## config.mk

```make
export PLATFORM = asap7
export DESIGN_NAME = mult_seq_ctrl
export DESIGN_NICKNAME = d
export VERILOG_FILES = /design/src/rtl/mult_pkg.sv /design/src/rtl/add_huit.sv /design/src/rtl/mult_seq_ctrl.sv
export SDC_FILE = /design/constraint.sdc
export NUM_CORES = 1
export LEC_CHECK = 0
export ABC_AREA = 1
export BUFFER_PORTS_ARGS = -buffer_cell BUFx4_ASAP7_75t_R
export CORE_ASPECT_RATIO = 1.5
export CORE_MARGIN = 1.5
export CORE_UTILIZATION = 56
export CORNER = BC
export CTS_BUF_LIST = BUFx8_ASAP7_75t_R
export CTS_CLUSTER_DIAMETER = 25
export DETAILED_ROUTE_END_ITERATION = 16
export GPL_TIMING_DRIVEN = 0
export PLACE_DENSITY_LB_ADDON = 0.2
export SKIP_LAST_GASP = 1
export SLEW_MARGIN = 20
export SYNTH_ARGS = -nofsm -noshare
export SYNTH_HDL_FRONTEND = slang
export SYNTH_SLANG_ARGS = --single-unit
```

## constraint.sdc

```tcl
# times in ps, capacitances in fF
create_clock -name clk -period 790 [get_ports clk]
set_input_delay 79 -clock clk [delete_from_list [all_inputs] [get_ports clk]]
set_output_delay 79 -clock clk [all_outputs]
set_load 3 [all_outputs]
```

## src/rtl/mult_pkg.sv

```systemverilog
// Shared definitions for the sequential shift-add multiplier.
// N_BITS is pinned to the width of the single shared add_huit adder.
package mult_pkg;

  typedef enum logic [1:0] {
    IDLE = 2'd0,
    CALC = 2'd1,
    DONE = 2'd2
  } state_t;

  localparam int N_BITS    = 8;
  localparam int LAST_ITER = N_BITS - 1;

endpackage

```

## src/rtl/add_huit.sv

```systemverilog
// 8-bit ripple-carry adder: s = a + b + rin, carry out on rout.
// Purely combinational, no handshake.
module add_huit (
  input  logic [7:0] a,
  input  logic [7:0] b,
  input  logic       rin,
  output logic [7:0] s,
  output logic       rout
);

  logic [8:0] c;

  assign c[0] = rin;

  for (genvar i = 0; i < 8; i++) begin : g_fa
    assign s[i]   = a[i] ^ b[i] ^ c[i];
    assign c[i+1] = (a[i] & b[i]) | (c[i] & (a[i] ^ b[i]));
  end

  assign rout = c[8];

endmodule

```

## src/rtl/mult_seq_ctrl.sv

```systemverilog
// 8x8 unsigned shift-add multiplier on one shared add_huit; done 9 cycles after accept.
// start is ignored while busy; MULT_SEQ_ZERO_BYPASS_EN lets zero operands finish in 1 cycle.
module mult_seq_ctrl
  import mult_pkg::*;
#(
  parameter int N_BITS = 8,
  parameter int CNT_W  = 4
) (
  input  logic         clk,
  input  logic         rst_n,
  input  logic         start,
  input  logic [7:0]   a,
  input  logic [7:0]   b,
  output logic         busy,
  output logic         done,
  output logic [15:0]  m
);

  if (N_BITS != 8) begin : g_bad_width
    $error("mult_seq_ctrl: N_BITS must be 8 to match add_huit");
  end
  if ((1 << CNT_W) <= LAST_ITER) begin : g_bad_cnt
    $error("mult_seq_ctrl: CNT_W too narrow for N_BITS iterations");
  end

  state_t           state;
  logic [7:0]       p_q;
  logic [7:0]       q_q;
  logic [7:0]       m_q;
  logic [CNT_W-1:0] cnt;
  logic [7:0]       sum;
  logic             c;
  logic             zero_bypass;

  add_huit u_add (
    .a    (p_q),
    .b    (q_q[0] ? m_q : 8'h00),
    .rin  (1'b0),
    .s    (sum),
    .rout (c)
  );

`ifdef MULT_SEQ_ZERO_BYPASS_EN
  assign zero_bypass = (a == 8'h00) || (b == 8'h00);
`else
  assign zero_bypass = 1'b0;
`endif

  always_ff @(posedge clk or negedge rst_n) begin
    if (!rst_n) begin
      state <= IDLE;
      p_q   <= '0;
      q_q   <= '0;
      m_q   <= '0;
      cnt   <= '0;
      busy  <= 1'b0;
      done  <= 1'b0;
      m     <= '0;
    end else begin
      done <= 1'b0;
      case (state)
        IDLE, DONE: begin
          if (start) begin
            m_q <= b;
            q_q <= a;
            p_q <= '0;
            cnt <= '0;
            if (zero_bypass) begin
              state <= DONE;
              done  <= 1'b1;
              m     <= '0;
            end else begin
              state <= CALC;
              busy  <= 1'b1;
            end
          end else begin
            state <= IDLE;
          end
        end
        CALC: begin
          // Right-shift {c,sum,Q}: the carry lands in the top of P each step.
          p_q <= {c, sum[7:1]};
          q_q <= {sum[0], q_q[7:1]};
          cnt <= cnt + 1'b1;
          if (cnt == CNT_W'(LAST_ITER)) begin
            m     <= {c, sum, q_q[7:1]};
            state <= DONE;
            done  <= 1'b1;
            busy  <= 1'b0;
          end
        end
        default: state <= IDLE;
      endcase
    end
  end

endmodule

```

==> impl_metrics.py, run 1 <==
metrics = {
    "run_status": {
        "status": "finished clean",
    },
    "cts": {
        "clk_pin_slew_worst_paths_ps": 14,
        "postCtsSetupBuffers": 0,
        "cts_made_buffers": 5,
        "htreeDepth": 2,
        "insertion_delay_ps": 37,
        "cts_tree": "built",
        "root_buffer": "BUFx8",
        "clkSinkCount": 48,
        "cts_resized": 0,
        "cts_buffer_depth": 2,
        "cts_hold_buf": 0,
    },
    "yosys": {
        "synthSimpleGateAreaFrac": 0.1815,
        "ys_warn_count": 1,
        "yosysSeqAreaShare": 0.4968,
        "ys_types": 26,
        "synth_fa_ha_area_frac": 0.03901,
        "synth_top_cell_area_share": 0.4968,
        "avgSynthCellArea_um2": 0.1539,
        "synth_comb_area_leader": "compound AO/OA/AOI/OAI gates",
        "synth_seq_cells": 48,
        "synth_top_area_cell": "DFFASRHQNx1",
        "syn_inst": 238,
        "synth-xor-area-share": 0.004379,
        "synth-compound-area-share": 0.1899,
        "synth.area.top_cells": "DFFASRHQNx1, NOR2x1, OAI21x1",
        "netlist_area_um2": 36.63,
    },
    "power_and_ir_drop": {
        "power_density_nw_per_um2": 12050,
        "intPower_w": 0.0003100,
        "comb_power_share": 0.549,
        "total_power_w": 0.0005499,
        "clkPwrFrac": 0.118,
        "swShare": 0.4362,
        "seqPwrFrac": 0.333,
        "p_switching_w": 0.0002399,
        "power.leakage_nw": 19.41,
        "vdd_ir_drop_max_mv": 2.508,
    },
    "flow_run": {
        "maxCapViolCount": 0,
    },
    "cells_and_area": {
        "layout.cells.non_filler": 401,
        "finalNetCount": 354,
        "fin_area_um2": 45.62,
        "syn2layout_area_growth_pct": 24.56,
        "fillers": 351,
        "antenna_cells": 0,
        "post-route-util": 0.7124,
        "drive_gt1_frac": 0.2158,
    },
    "global_route": {
        "grt_util_all_layers": 0.06403,
        "grt_max_degree": 49,
        "grt-ovfl-total": 0,
        "grt_pass1_vias": 2309,
        "grt_pass1_wl_mm": 1.016,
    },
    "timing": {
        "tns_ps": 0,
        "setup_viol": 0,
        "fin_skew_ps": 2.172,
        "rsz0062_at_grt": "false",
        "hold_viol_final": 0,
        "worst_pin_slew_ps": 88.94,
        "period_needed_ps": 367.6,
        "fmax_mhz": 2721,
        "period_share": 0.4653,
        "slew_viol_final": 0,
        "relSlewSlack": 0.7221,
    },
    "floorplanning": {
        "core_um2": 64.04,
        "io_pins": 37,
        "die_area_um2": 123.9,
        "fp.dieH_um": 12.91,
        "num_rows": 36,
        "initial_core_util": 0.5720,
        "die_x_um": 9.603,
    },
    "detailed_routing": {
        "drt_wl_total_um": 590,
        "drc": 0,
        "dr.pass1.iters": 2,
        "drtIter0Drc": 28,
        "postRouteAntennaNets": 0,
        "vias": 2209,
        "via_per_inst": 5.509,
        "wl_per_cell_um": 1.471,
    },
    "placement": {
        "post-dp-hpwl_um": 466.2,
        "placed_cells": 393,
        "portBuffers": 36,
        "place_area_um2": 44.45,
        "place.gp.congestion": 0.5172,
    },
    "critical_path": {
        "rr_startpoint": "q_q[0]$_DFFE_PN0P_",
        "crit_fanout": 9,
        "startpoint_type": "flip-flop",
        "cp.depth": 17,
        "r2r_setup_slack_ps": 422,
        "cp_slowest_cell": "FAx1",
        "r2r-end": "m[14]$_DFFE_PN0P_",
        "cp.required_ps": 813,
        "cp_common_cell": "FAx1",
        "arrival_ps": 390,
        "reg2reg_depth": 17,
        "crit_type": "reg2reg",
        "crit_path_cell_trace": "BUFx2, NOR2x1, AND2x2, FAx1, INVx1, FAx1, INVx1, FAx1, INVx1, FAx1, INVx1, FAx1, INVx1, FAx1, FAx1, NOR3x1, NOR2x1",
        "critPathTopFamily": "adder cells",
        "max_stage_delay_ps": 52,
        "crit_start": "q_q[0]$_DFFE_PN0P_",
        "crit_path_end_kind": "flip-flop",
        "crit_buf_inv": 6,
        "worstSetupEndpoint": "m[14]$_DFFE_PN0P_",
    },
    "min_path": {
        "hold_class": "reg2reg",
        "min_from": "p_q[2]$_DFFE_PN0P_",
    },
}
==> synthesized netlist by cell type <==
master,instances
AND3x1,1
AOI22x1,7
NAND3x2,1
BUFx6f,1
OAI21x1,19
INVx2,4
NOR2x1,31
AO22x1,4
NAND2x1,10
AO22x2,3
XOR2x2,1
AOI21x1,14
OAI22x1,1
NOR3x1,12
AO21x1,10
DFFASRHQNx1,48
NOR2x2,2
OR2x2,1
NAND2x2,2
TIEHIx1,1
BUFx3,5
AND2x2,1
INVx1,46
OA21x2,1
FAx1,7
BUFx2,5
==> power by group through the flow <==
stage | Sequential, W | Combinational [W] | Clock [W]
2_1_floorplan | 0.000183 | 0.000247 | 0
3_3_place_gp | 0.000185 | 0.000301 | 0
3_5_place_dp | 0.000186 | 0.000304 | 0
4_1_cts | 0.000183 | 0.000304 | 0.0000655
5_1_grt | 0.000185 | 0.000318 | 0.0000682
6_report | 0.000183 | 0.000302 | 0.0000649
==> how the worst min path moves through the flow <==
stage | to | slack [ps] | cells past startpoint
3_5_place_dp | p_q[2]$_DFFE_PN0P_ | 38 | 1
3_3_place_gp | p_q[2]$_DFFE_PN0P_ | 37 | 1
5_1_grt | q_q[2]$_DFFE_PN0P_ | 39 | 1
2_1_floorplan | p_q[2]$_DFFE_PN0P_ | 36 | 1
6_report | p_q[2]$_DFFE_PN0P_ | 38 | 1
4_1_cts | p_q[2]$_DFFE_PN0P_ | 38 | 1
==> metal layers <==
| layer | wire (um) | up-vias | track usage |
|---|---|---|---|
| M7 | 0 | - | 0 |
| M3 | 313 | 108 | 0.1356 |
| M2 | 198 | 1217 | 0.1292 |
| M6 | 0 | 0 | 0 |
| M5 | 28 | 0 | 0.02626 |
| M1 | - | 856 | - |
| M4 | 50 | 28 | 0.02188 |
==> sequential cells by signal, indices dropped and copies added, names as in the netlist <==
register,count
cnt,4
q_q,8
done,1
m_q,8
m,16
state,2
busy,1
p_q,8
==> cell type report <==
type / instances / area [um^2] / area share
inverter: 50 / 2.245 / 0.04922
buffer: 11 / 0.9477 / 0.02077
tap: 72 / 2.100 / 0.04602
tie: 48 / 2.100 / 0.04602
timing repair buffer: 36 / 3.674 / 0.08054
sequential: 48 / 18.20 / 0.3988
multi-input combinational: 128 / 15.19 / 0.3330
clock inverter: 2 / 0.1166 / 0.002557
clock buffer: 6 / 1.050 / 0.02301
==> layout by cell type (no fill, tap or decap) <==
master,count
BUFx3,5
NAND2x1,10
AND2x2,1
OAI21x1,19
NOR2x2,2
BUFx4,36
AO21x1,10
AO22x2,3
INVx2,6
BUFx8,6
AND3x1,1
DFFASRHQNx1,48
NOR2x1,31
NAND3x2,1
NAND2x2,2
OA21x2,1
AOI21x1,14
BUFx6f,1
INVx1,46
NOR3x1,12
XOR2x2,1
FAx1,7
AOI22x1,7
TIEHIx1,48
BUFx2,5
AO22x1,4
OR2x2,1
OAI22x1,1
==> kinds of logic (layout without fill, tap and decap cells) <==
group,after synthesis,count (layout)
AO/OA/AOI/OAI,59,59
XOR/XNOR,1,1
adder cells (fa/ha/maj),7,7
buffers and inverters,61,105
flip-flops,48,48
other,1,48
AND/OR/NAND/NOR,61,61
==> worst reg2reg max path: stages, from the launching register on <==
cell	delay, ps
DFFASRHQNx1	39
BUFx2	27
NOR2x1	17
AND2x2	20
FAx1	15
INVx1	12
FAx1	17
INVx1	12
FAx1	17
INVx1	12
FAx1	17
INVx1	12
FAx1	17
INVx1	12
FAx1	26
FAx1	52
NOR3x1	19
NOR2x1	9
==> stage by stage <==
step | hold slack (ps) | worst slack (ps)
3_3_place_gp | 37.38 | 430.4
2_1_floorplan | 36.36 | 445.1
3_5_place_dp | 37.76 | 426.1
6_report | 37.93 | 422.4
4_1_cts | 37.89 | 422.8
5_1_grt | 39.24 | 403.9
No activity file was read; power rests on OpenSTA's default activity.
==> run 2: changes to the inputs <==
Clock period 790 ps to 380 ps, I/O delays scaled along.
==> run 2 against run 1 <==
Effect of this change:
- largest cell class unchanged
- first-iteration DRC count is the same
- critical endpoint unchanged
- clock power increased by 110%
- clock skew barely moved
- fmax is 1.3% higher
- combinational power rose by 110%
- highest routed layer unchanged
==> impl_metrics.py, run 2 (synthesis results as in run 1) <==
metrics = {
    "cells_and_area": {
        "fin_area_um2": 45.71,
        "finalNetCount": 355,
        "drive_gt1_frac": 0.2182,
        "top_register": "m",
        "most-common-layout-cells": "DFFASRHQNx1, TIEHIx1, INVx1",
        "antenna_cells": 0,
        "largest_reg_flops": 16,
        "syn2layout_area_growth_pct": 24.80,
        "fillers": 351,
    },
    "detailed_routing": {
        "drc": 0,
        "dr.pass1.iters": 2,
        "postRouteAntennaNets": 0,
        "dr_wl_m4_um": 51,
        "vias": 2189,
        "via_per_inst": 5.445,
        "dr.max_layer_used": "M5",
        "drt_wl_total_um": 588,
        "wl_per_cell_um": 1.463,
        "drtIter0Drc": 28,
        "dr_wl_m3_um": 311,
        "wl_m2_um": 197,
    },
    "placement": {
        "place_ws_ps": 16.12,
        "place.gp.congestion": 0.5172,
        "place_area_um2": 44.45,
        "portBuffers": 36,
        "post-dp-hpwl_um": 466.2,
    },
    "critical_path": {
        "startpoint_type": "flip-flop",
        "arrival_ps": 386,
        "reg2reg_depth": 18,
        "crit_type": "reg2reg",
        "crit_path_end_kind": "flip-flop",
        "crit_fanout": 9,
        "cp.required_ps": 403,
    },
    "power_and_ir_drop": {
        "power.leakage_nw": 19.49,
        "vdd_ir_drop_max_mv": 5.214,
        "total_power_w": 0.001147,
        "power_density_nw_per_um2": 25100,
    },
    "cts": {
        "cts_buffer_depth": 2,
        "insertion_delay_ps": 37,
        "cts_tree": "built",
        "root_buffer": "BUFx8",
        "htreeDepth": 2,
        "cts_resized": 0,
        "clk_pin_slew_worst_paths_ps": 14,
        "postCtsSetupBuffers": 0,
        "cts_made_buffers": 5,
        "cts_hold_buf": 0,
        "clkSinkCount": 48,
    },
    "global_route": {
        "grt-ovfl-total": 0,
        "grt_pass1_vias": 2309,
        "grt_max_degree": 49,
        "grt_pass1_wl_mm": 1.016,
        "grt_util_all_layers": 0.06403,
    },
    "min_path": {
        "hold_class": "in2async",
    },
    "timing": {
        "fin_skew_ps": 2.168,
        "relSlewSlack": 0.7174,
        "setup_ws_ps": 17.22,
        "worst_pin_slew_ps": 90.43,
        "slew_viol_final": 0,
        "fmax_mhz": 2756,
        "hold_viol_final": 0,
        "period_share": 0.9547,
        "period_needed_ps": 362.8,
        "tns_ps": 0,
        "setup_viol": 0,
    },
    "floorplanning": {
        "die_area_um2": 123.9,
        "num_rows": 36,
        "core_um2": 64.04,
        "die_x_um": 9.603,
        "initial_core_util": 0.5720,
        "fp.dieH_um": 12.91,
        "io_pins": 37,
    },
    "run_status": {
        "status": "finished clean",
    },
    "flow_run": {
        "maxCapViolCount": 0,
    },
}
==> run 2: cell types whose count changed in the layout (fill, tap and decap cells not counted), sizes merged <==
cell  previous run  this run
BUF             53        54
==> run 2: routing by layer <==
| layer | GRT usage | up-vias |
|---|---|---|
| M1 | - | 858 |
| M2 | 0.1292 | 1195 |
| M3 | 0.1356 | 108 |
| M4 | 0.02188 | 28 |
| M5 | 0.02626 | 0 |
| M6 | 0 | 0 |
| M7 | 0 | - |
==> run 2: path summary, 6_finish.rpt <==
path,startpoint,endpoint,slack (ps)
setup / recovery,q_q[0]$_DFFE_PN0P_,m[14]$_DFFE_PN0P_,17
hold / removal,rst_n,m[15]$_DFFE_PN0P_,15
setup reg to reg,q_q[0]$_DFFE_PN0P_,m[14]$_DFFE_PN0P_,17
hold reg to reg,p_q[2]$_DFFE_PN0P_,p_q[2]$_DFFE_PN0P_,38
max in group asynchronous,rst_n,cnt[1]$_DFFE_PN0P_,344
min in group clk,a[5],q_q[5]$_DFFE_PN0P_,17
==> run 2: critical path: stages, from the launching register on <==
cell and delay, ps:
DFFASRHQNx1 39, BUFx2 27, NOR2x1 15, AND2x2 20, FAx1 15, INVx1 12
FAx1 17, INVx1 12, FAx1 17, INVx1 12, FAx1 17, INVx1 12
FAx1 17, INVx1 12, FAx1 22, FAx1 42, BUFx3 18, NOR3x1 11
NOR2x1 9
==> run 2: through the flow <==
stage | utilization | cells | hold slack [ps]
global route | 0.7138 | 402 | 15.59
floorplan | - | 285 | 21.10
global placement | 0.6942 | 393 | 37.38
CTS | 0.7124 | 401 | 17.22
finish | 0.7138 | 402 | 14.83
detailed placement | 0.6942 | 393 | 37.76
==> run 2: area by class of cell <==
| class | count | area (um^2) | share of cell area |
|---|---|---|---|
| Buffer | 11 | 0.9477 | 0.02073 |
| Clock buffer | 6 | 1.050 | 0.02297 |
| Clock inverter | 2 | 0.1166 | 0.002552 |
| Inverter | 50 | 2.245 | 0.04912 |
| Multi-Input combinational cell | 128 | 15.19 | 0.3324 |
| Sequential cell | 48 | 18.20 | 0.3981 |
| Tap cell | 72 | 2.100 | 0.04593 |
| Tie cell | 48 | 2.100 | 0.04593 |
| Timing Repair Buffer | 37 | 3.762 | 0.08230 |
==> run 2: power breakdown <==
group / internal [W] / total (W) / switching (W) / leakage [nW]
Sequential: 0.000324 / 0.000381 / 0.0000569 / 5.53
Combinational: 0.000251 / 0.000631 / 0.000381 / 13.0
Clock: 0.0000732 / 0.000135 / 0.0000619 / 0.978
Total: 0.000648 / 0.00115 / 0.000500 / 19.5
==> run 3: changes to the inputs <==
Settings changed: CELL_PAD_IN_SITES_DETAIL_PLACEMENT set to 1, CELL_PAD_IN_SITES_GLOBAL_PLACEMENT set to 1, CORE_UTILIZATION 56 to 49.
==> run 3 against run 2 <==
Effect of this change:
- hold slack better by 0.62 ps
- core utilization shrank 7.9 points
- clock power about the same
- non-clock buffer count fell by 1
- via count up 2.4%
- largest cell class unchanged
==> impl_metrics.py, run 3 (synthesis results as in run 1) <==
metrics = {
    "run_status": {
        "status": "finished clean",
    },
    "detailed_routing": {
        "via_per_inst": 5.536,
        "drt_wl_total_um": 649,
        "wl_m2_um": 216,
        "postRouteAntennaNets": 0,
        "drtIter0Drc": 42,
        "wl_per_cell_um": 1.602,
        "dr_wl_m4_um": 53,
        "vias": 2242,
        "drc": 0,
        "dr_wl_m3_um": 354,
        "dr.pass1.iters": 3,
    },
    "timing": {
        "fin_skew_ps": 3.389,
        "relSlewSlack": 0.7173,
        "tns_ps": 0,
        "rsz0062_at_grt": "false",
        "period_share": 0.9473,
        "slew_viol_final": 0,
        "worst_pin_slew_ps": 90.46,
        "hold_viol_final": 0,
        "fmax_mhz": 2778,
        "setup_viol": 0,
        "period_needed_ps": 360.0,
    },
    "cells_and_area": {
        "fin_area_um2": 45.74,
        "largest_reg_flops": 16,
        "top_register": "m",
        "finalNetCount": 354,
        "post-route-util": 0.6350,
        "syn2layout_area_growth_pct": 24.88,
        "most-common-layout-cells": "DFFASRHQNx1, TIEHIx1, INVx1",
        "antenna_cells": 0,
        "drive_gt1_frac": 0.2158,
    },
    "cts": {
        "clk_pin_slew_worst_paths_ps": 16,
        "insertion_delay_ps": 38,
        "cts_resized": 0,
        "cts_tree": "built",
        "cts_made_buffers": 5,
        "cts_hold_buf": 0,
        "clkSinkCount": 48,
        "cts_buffer_depth": 2,
        "postCtsSetupBuffers": 0,
        "root_buffer": "BUFx8",
        "htreeDepth": 2,
    },
    "flow_run": {
        "maxCapViolCount": 0,
    },
    "critical_path": {
        "startpoint_type": "flip-flop",
        "cp.required_ps": 403,
        "crit_type": "reg2reg",
        "crit_fanout": 9,
        "crit_path_end_kind": "flip-flop",
        "arrival_ps": 383,
    },
    "global_route": {
        "grt_max_degree": 49,
        "grt_pass1_wl_mm": 1.092,
        "grt_pass1_vias": 2342,
        "grt_util_all_layers": 0.06338,
        "grt-ovfl-total": 0,
    },
    "floorplanning": {
        "fp.dieH_um": 13.59,
        "die_x_um": 10.06,
        "num_rows": 38,
        "io_pins": 37,
        "core_um2": 72.03,
        "initial_core_util": 0.5085,
        "die_area_um2": 136.7,
    },
    "placement": {
        "portBuffers": 36,
        "post-dp-hpwl_um": 510.2,
        "place.gp.congestion": 0.5170,
        "place_area_um2": 44.57,
    },
    "power_and_ir_drop": {
        "swShare": 0.4393,
        "intPower_w": 0.0006443,
        "power_density_nw_per_um2": 25130,
        "comb_power_share": 0.550,
        "clkPwrFrac": 0.118,
        "power.leakage_nw": 19.41,
        "p_switching_w": 0.0005049,
        "seqPwrFrac": 0.332,
        "vdd_ir_drop_max_mv": 5.003,
    },
    "min_path": {
        "hold_class": "in2async",
    },
}
## run 3: changes by cell type in the layout (fill, tap and decap cells not counted), sizes merged
cell,change
BUF,-1
## run 3: power groups by stage
stage	Clock (W)	Sequential [W]	Combinational [W]
3_5_place_dp	0	0.000386	0.000636
2_1_floorplan	0	0.000380	0.000514
6_report	0.000136	0.000382	0.000632
3_3_place_gp	0	0.000385	0.000628
5_1_grt	0.000143	0.000387	0.000665
4_1_cts	0.000138	0.000383	0.000638
## run 3: final timing paths
check / from / to / slack, ps / depth (start not counted)
min in group clk: a[2] / q_q[2]$_DFFE_PN0P_ / 16 / 3
max in group asynchronous: rst_n / m_q[6]$_DFFE_PN0P_ / 343 / 1
worst min-delay path: rst_n / q_q[2]$_DFFE_PN0P_ / 15 / 1
worst min register to register: p_q[2]$_DFFE_PN0P_ / p_q[2]$_DFFE_PN0P_ / 38 / 1
worst max register to register: q_q[0]$_DFFE_PN0P_ / m[14]$_DFFE_PN0P_ / 20 / 17
worst max-delay path: q_q[0]$_DFFE_PN0P_ / m[14]$_DFFE_PN0P_ / 20 / 17
## run 3: critical path: stages, from the launching register on
cell and delay, ps:
DFFASRHQNx1 39, BUFx2 27, NOR2x1 15, AND2x2 19, FAx1 14, INVx1 12, FAx1 17, INVx1 12
FAx1 16, INVx1 12, FAx1 16, INVx1 12, FAx1 17, INVx1 12, FAx1 22, FAx1 51
NOR3x1 19, NOR2x1 9
## run 3: layer usage
layer / vias to the layer above / global-route usage / share of wire
M3: 84 / 0.1395 / 0.55
M5: 0 / 0.02313 / 0.039
M6: 0 / 0 / 0
M1: 856 / - / -
M2: 1278 / 0.1188 / 0.33
M4: 24 / 0.02703 / 0.082
M7: - / 0 / 0
## run 3: final cells by class
type	count	area (um^2)
fill	549	26.29
sequential	48	18.20
multi-input combinational	128	15.19
timing repair buffer	36	3.674
inverter	50	2.245
tap	76	2.216
tie	48	2.100
clock buffer	6	1.050
buffer	11	0.9477
clock inverter	2	0.1166
## run 3: stage by stage
step	instances	power [W]	hold slack, ps	worst slack, ps
floorplan	285	0.0008945	21.10	35.15
global placement	397	0.001012	37.39	18.29
detailed placement	397	0.001022	37.74	17.29
CTS	405	0.001159	15.54	12.95
global route	405	0.001195	15.99	1.913
finish	405	0.001149	15.44	20.04
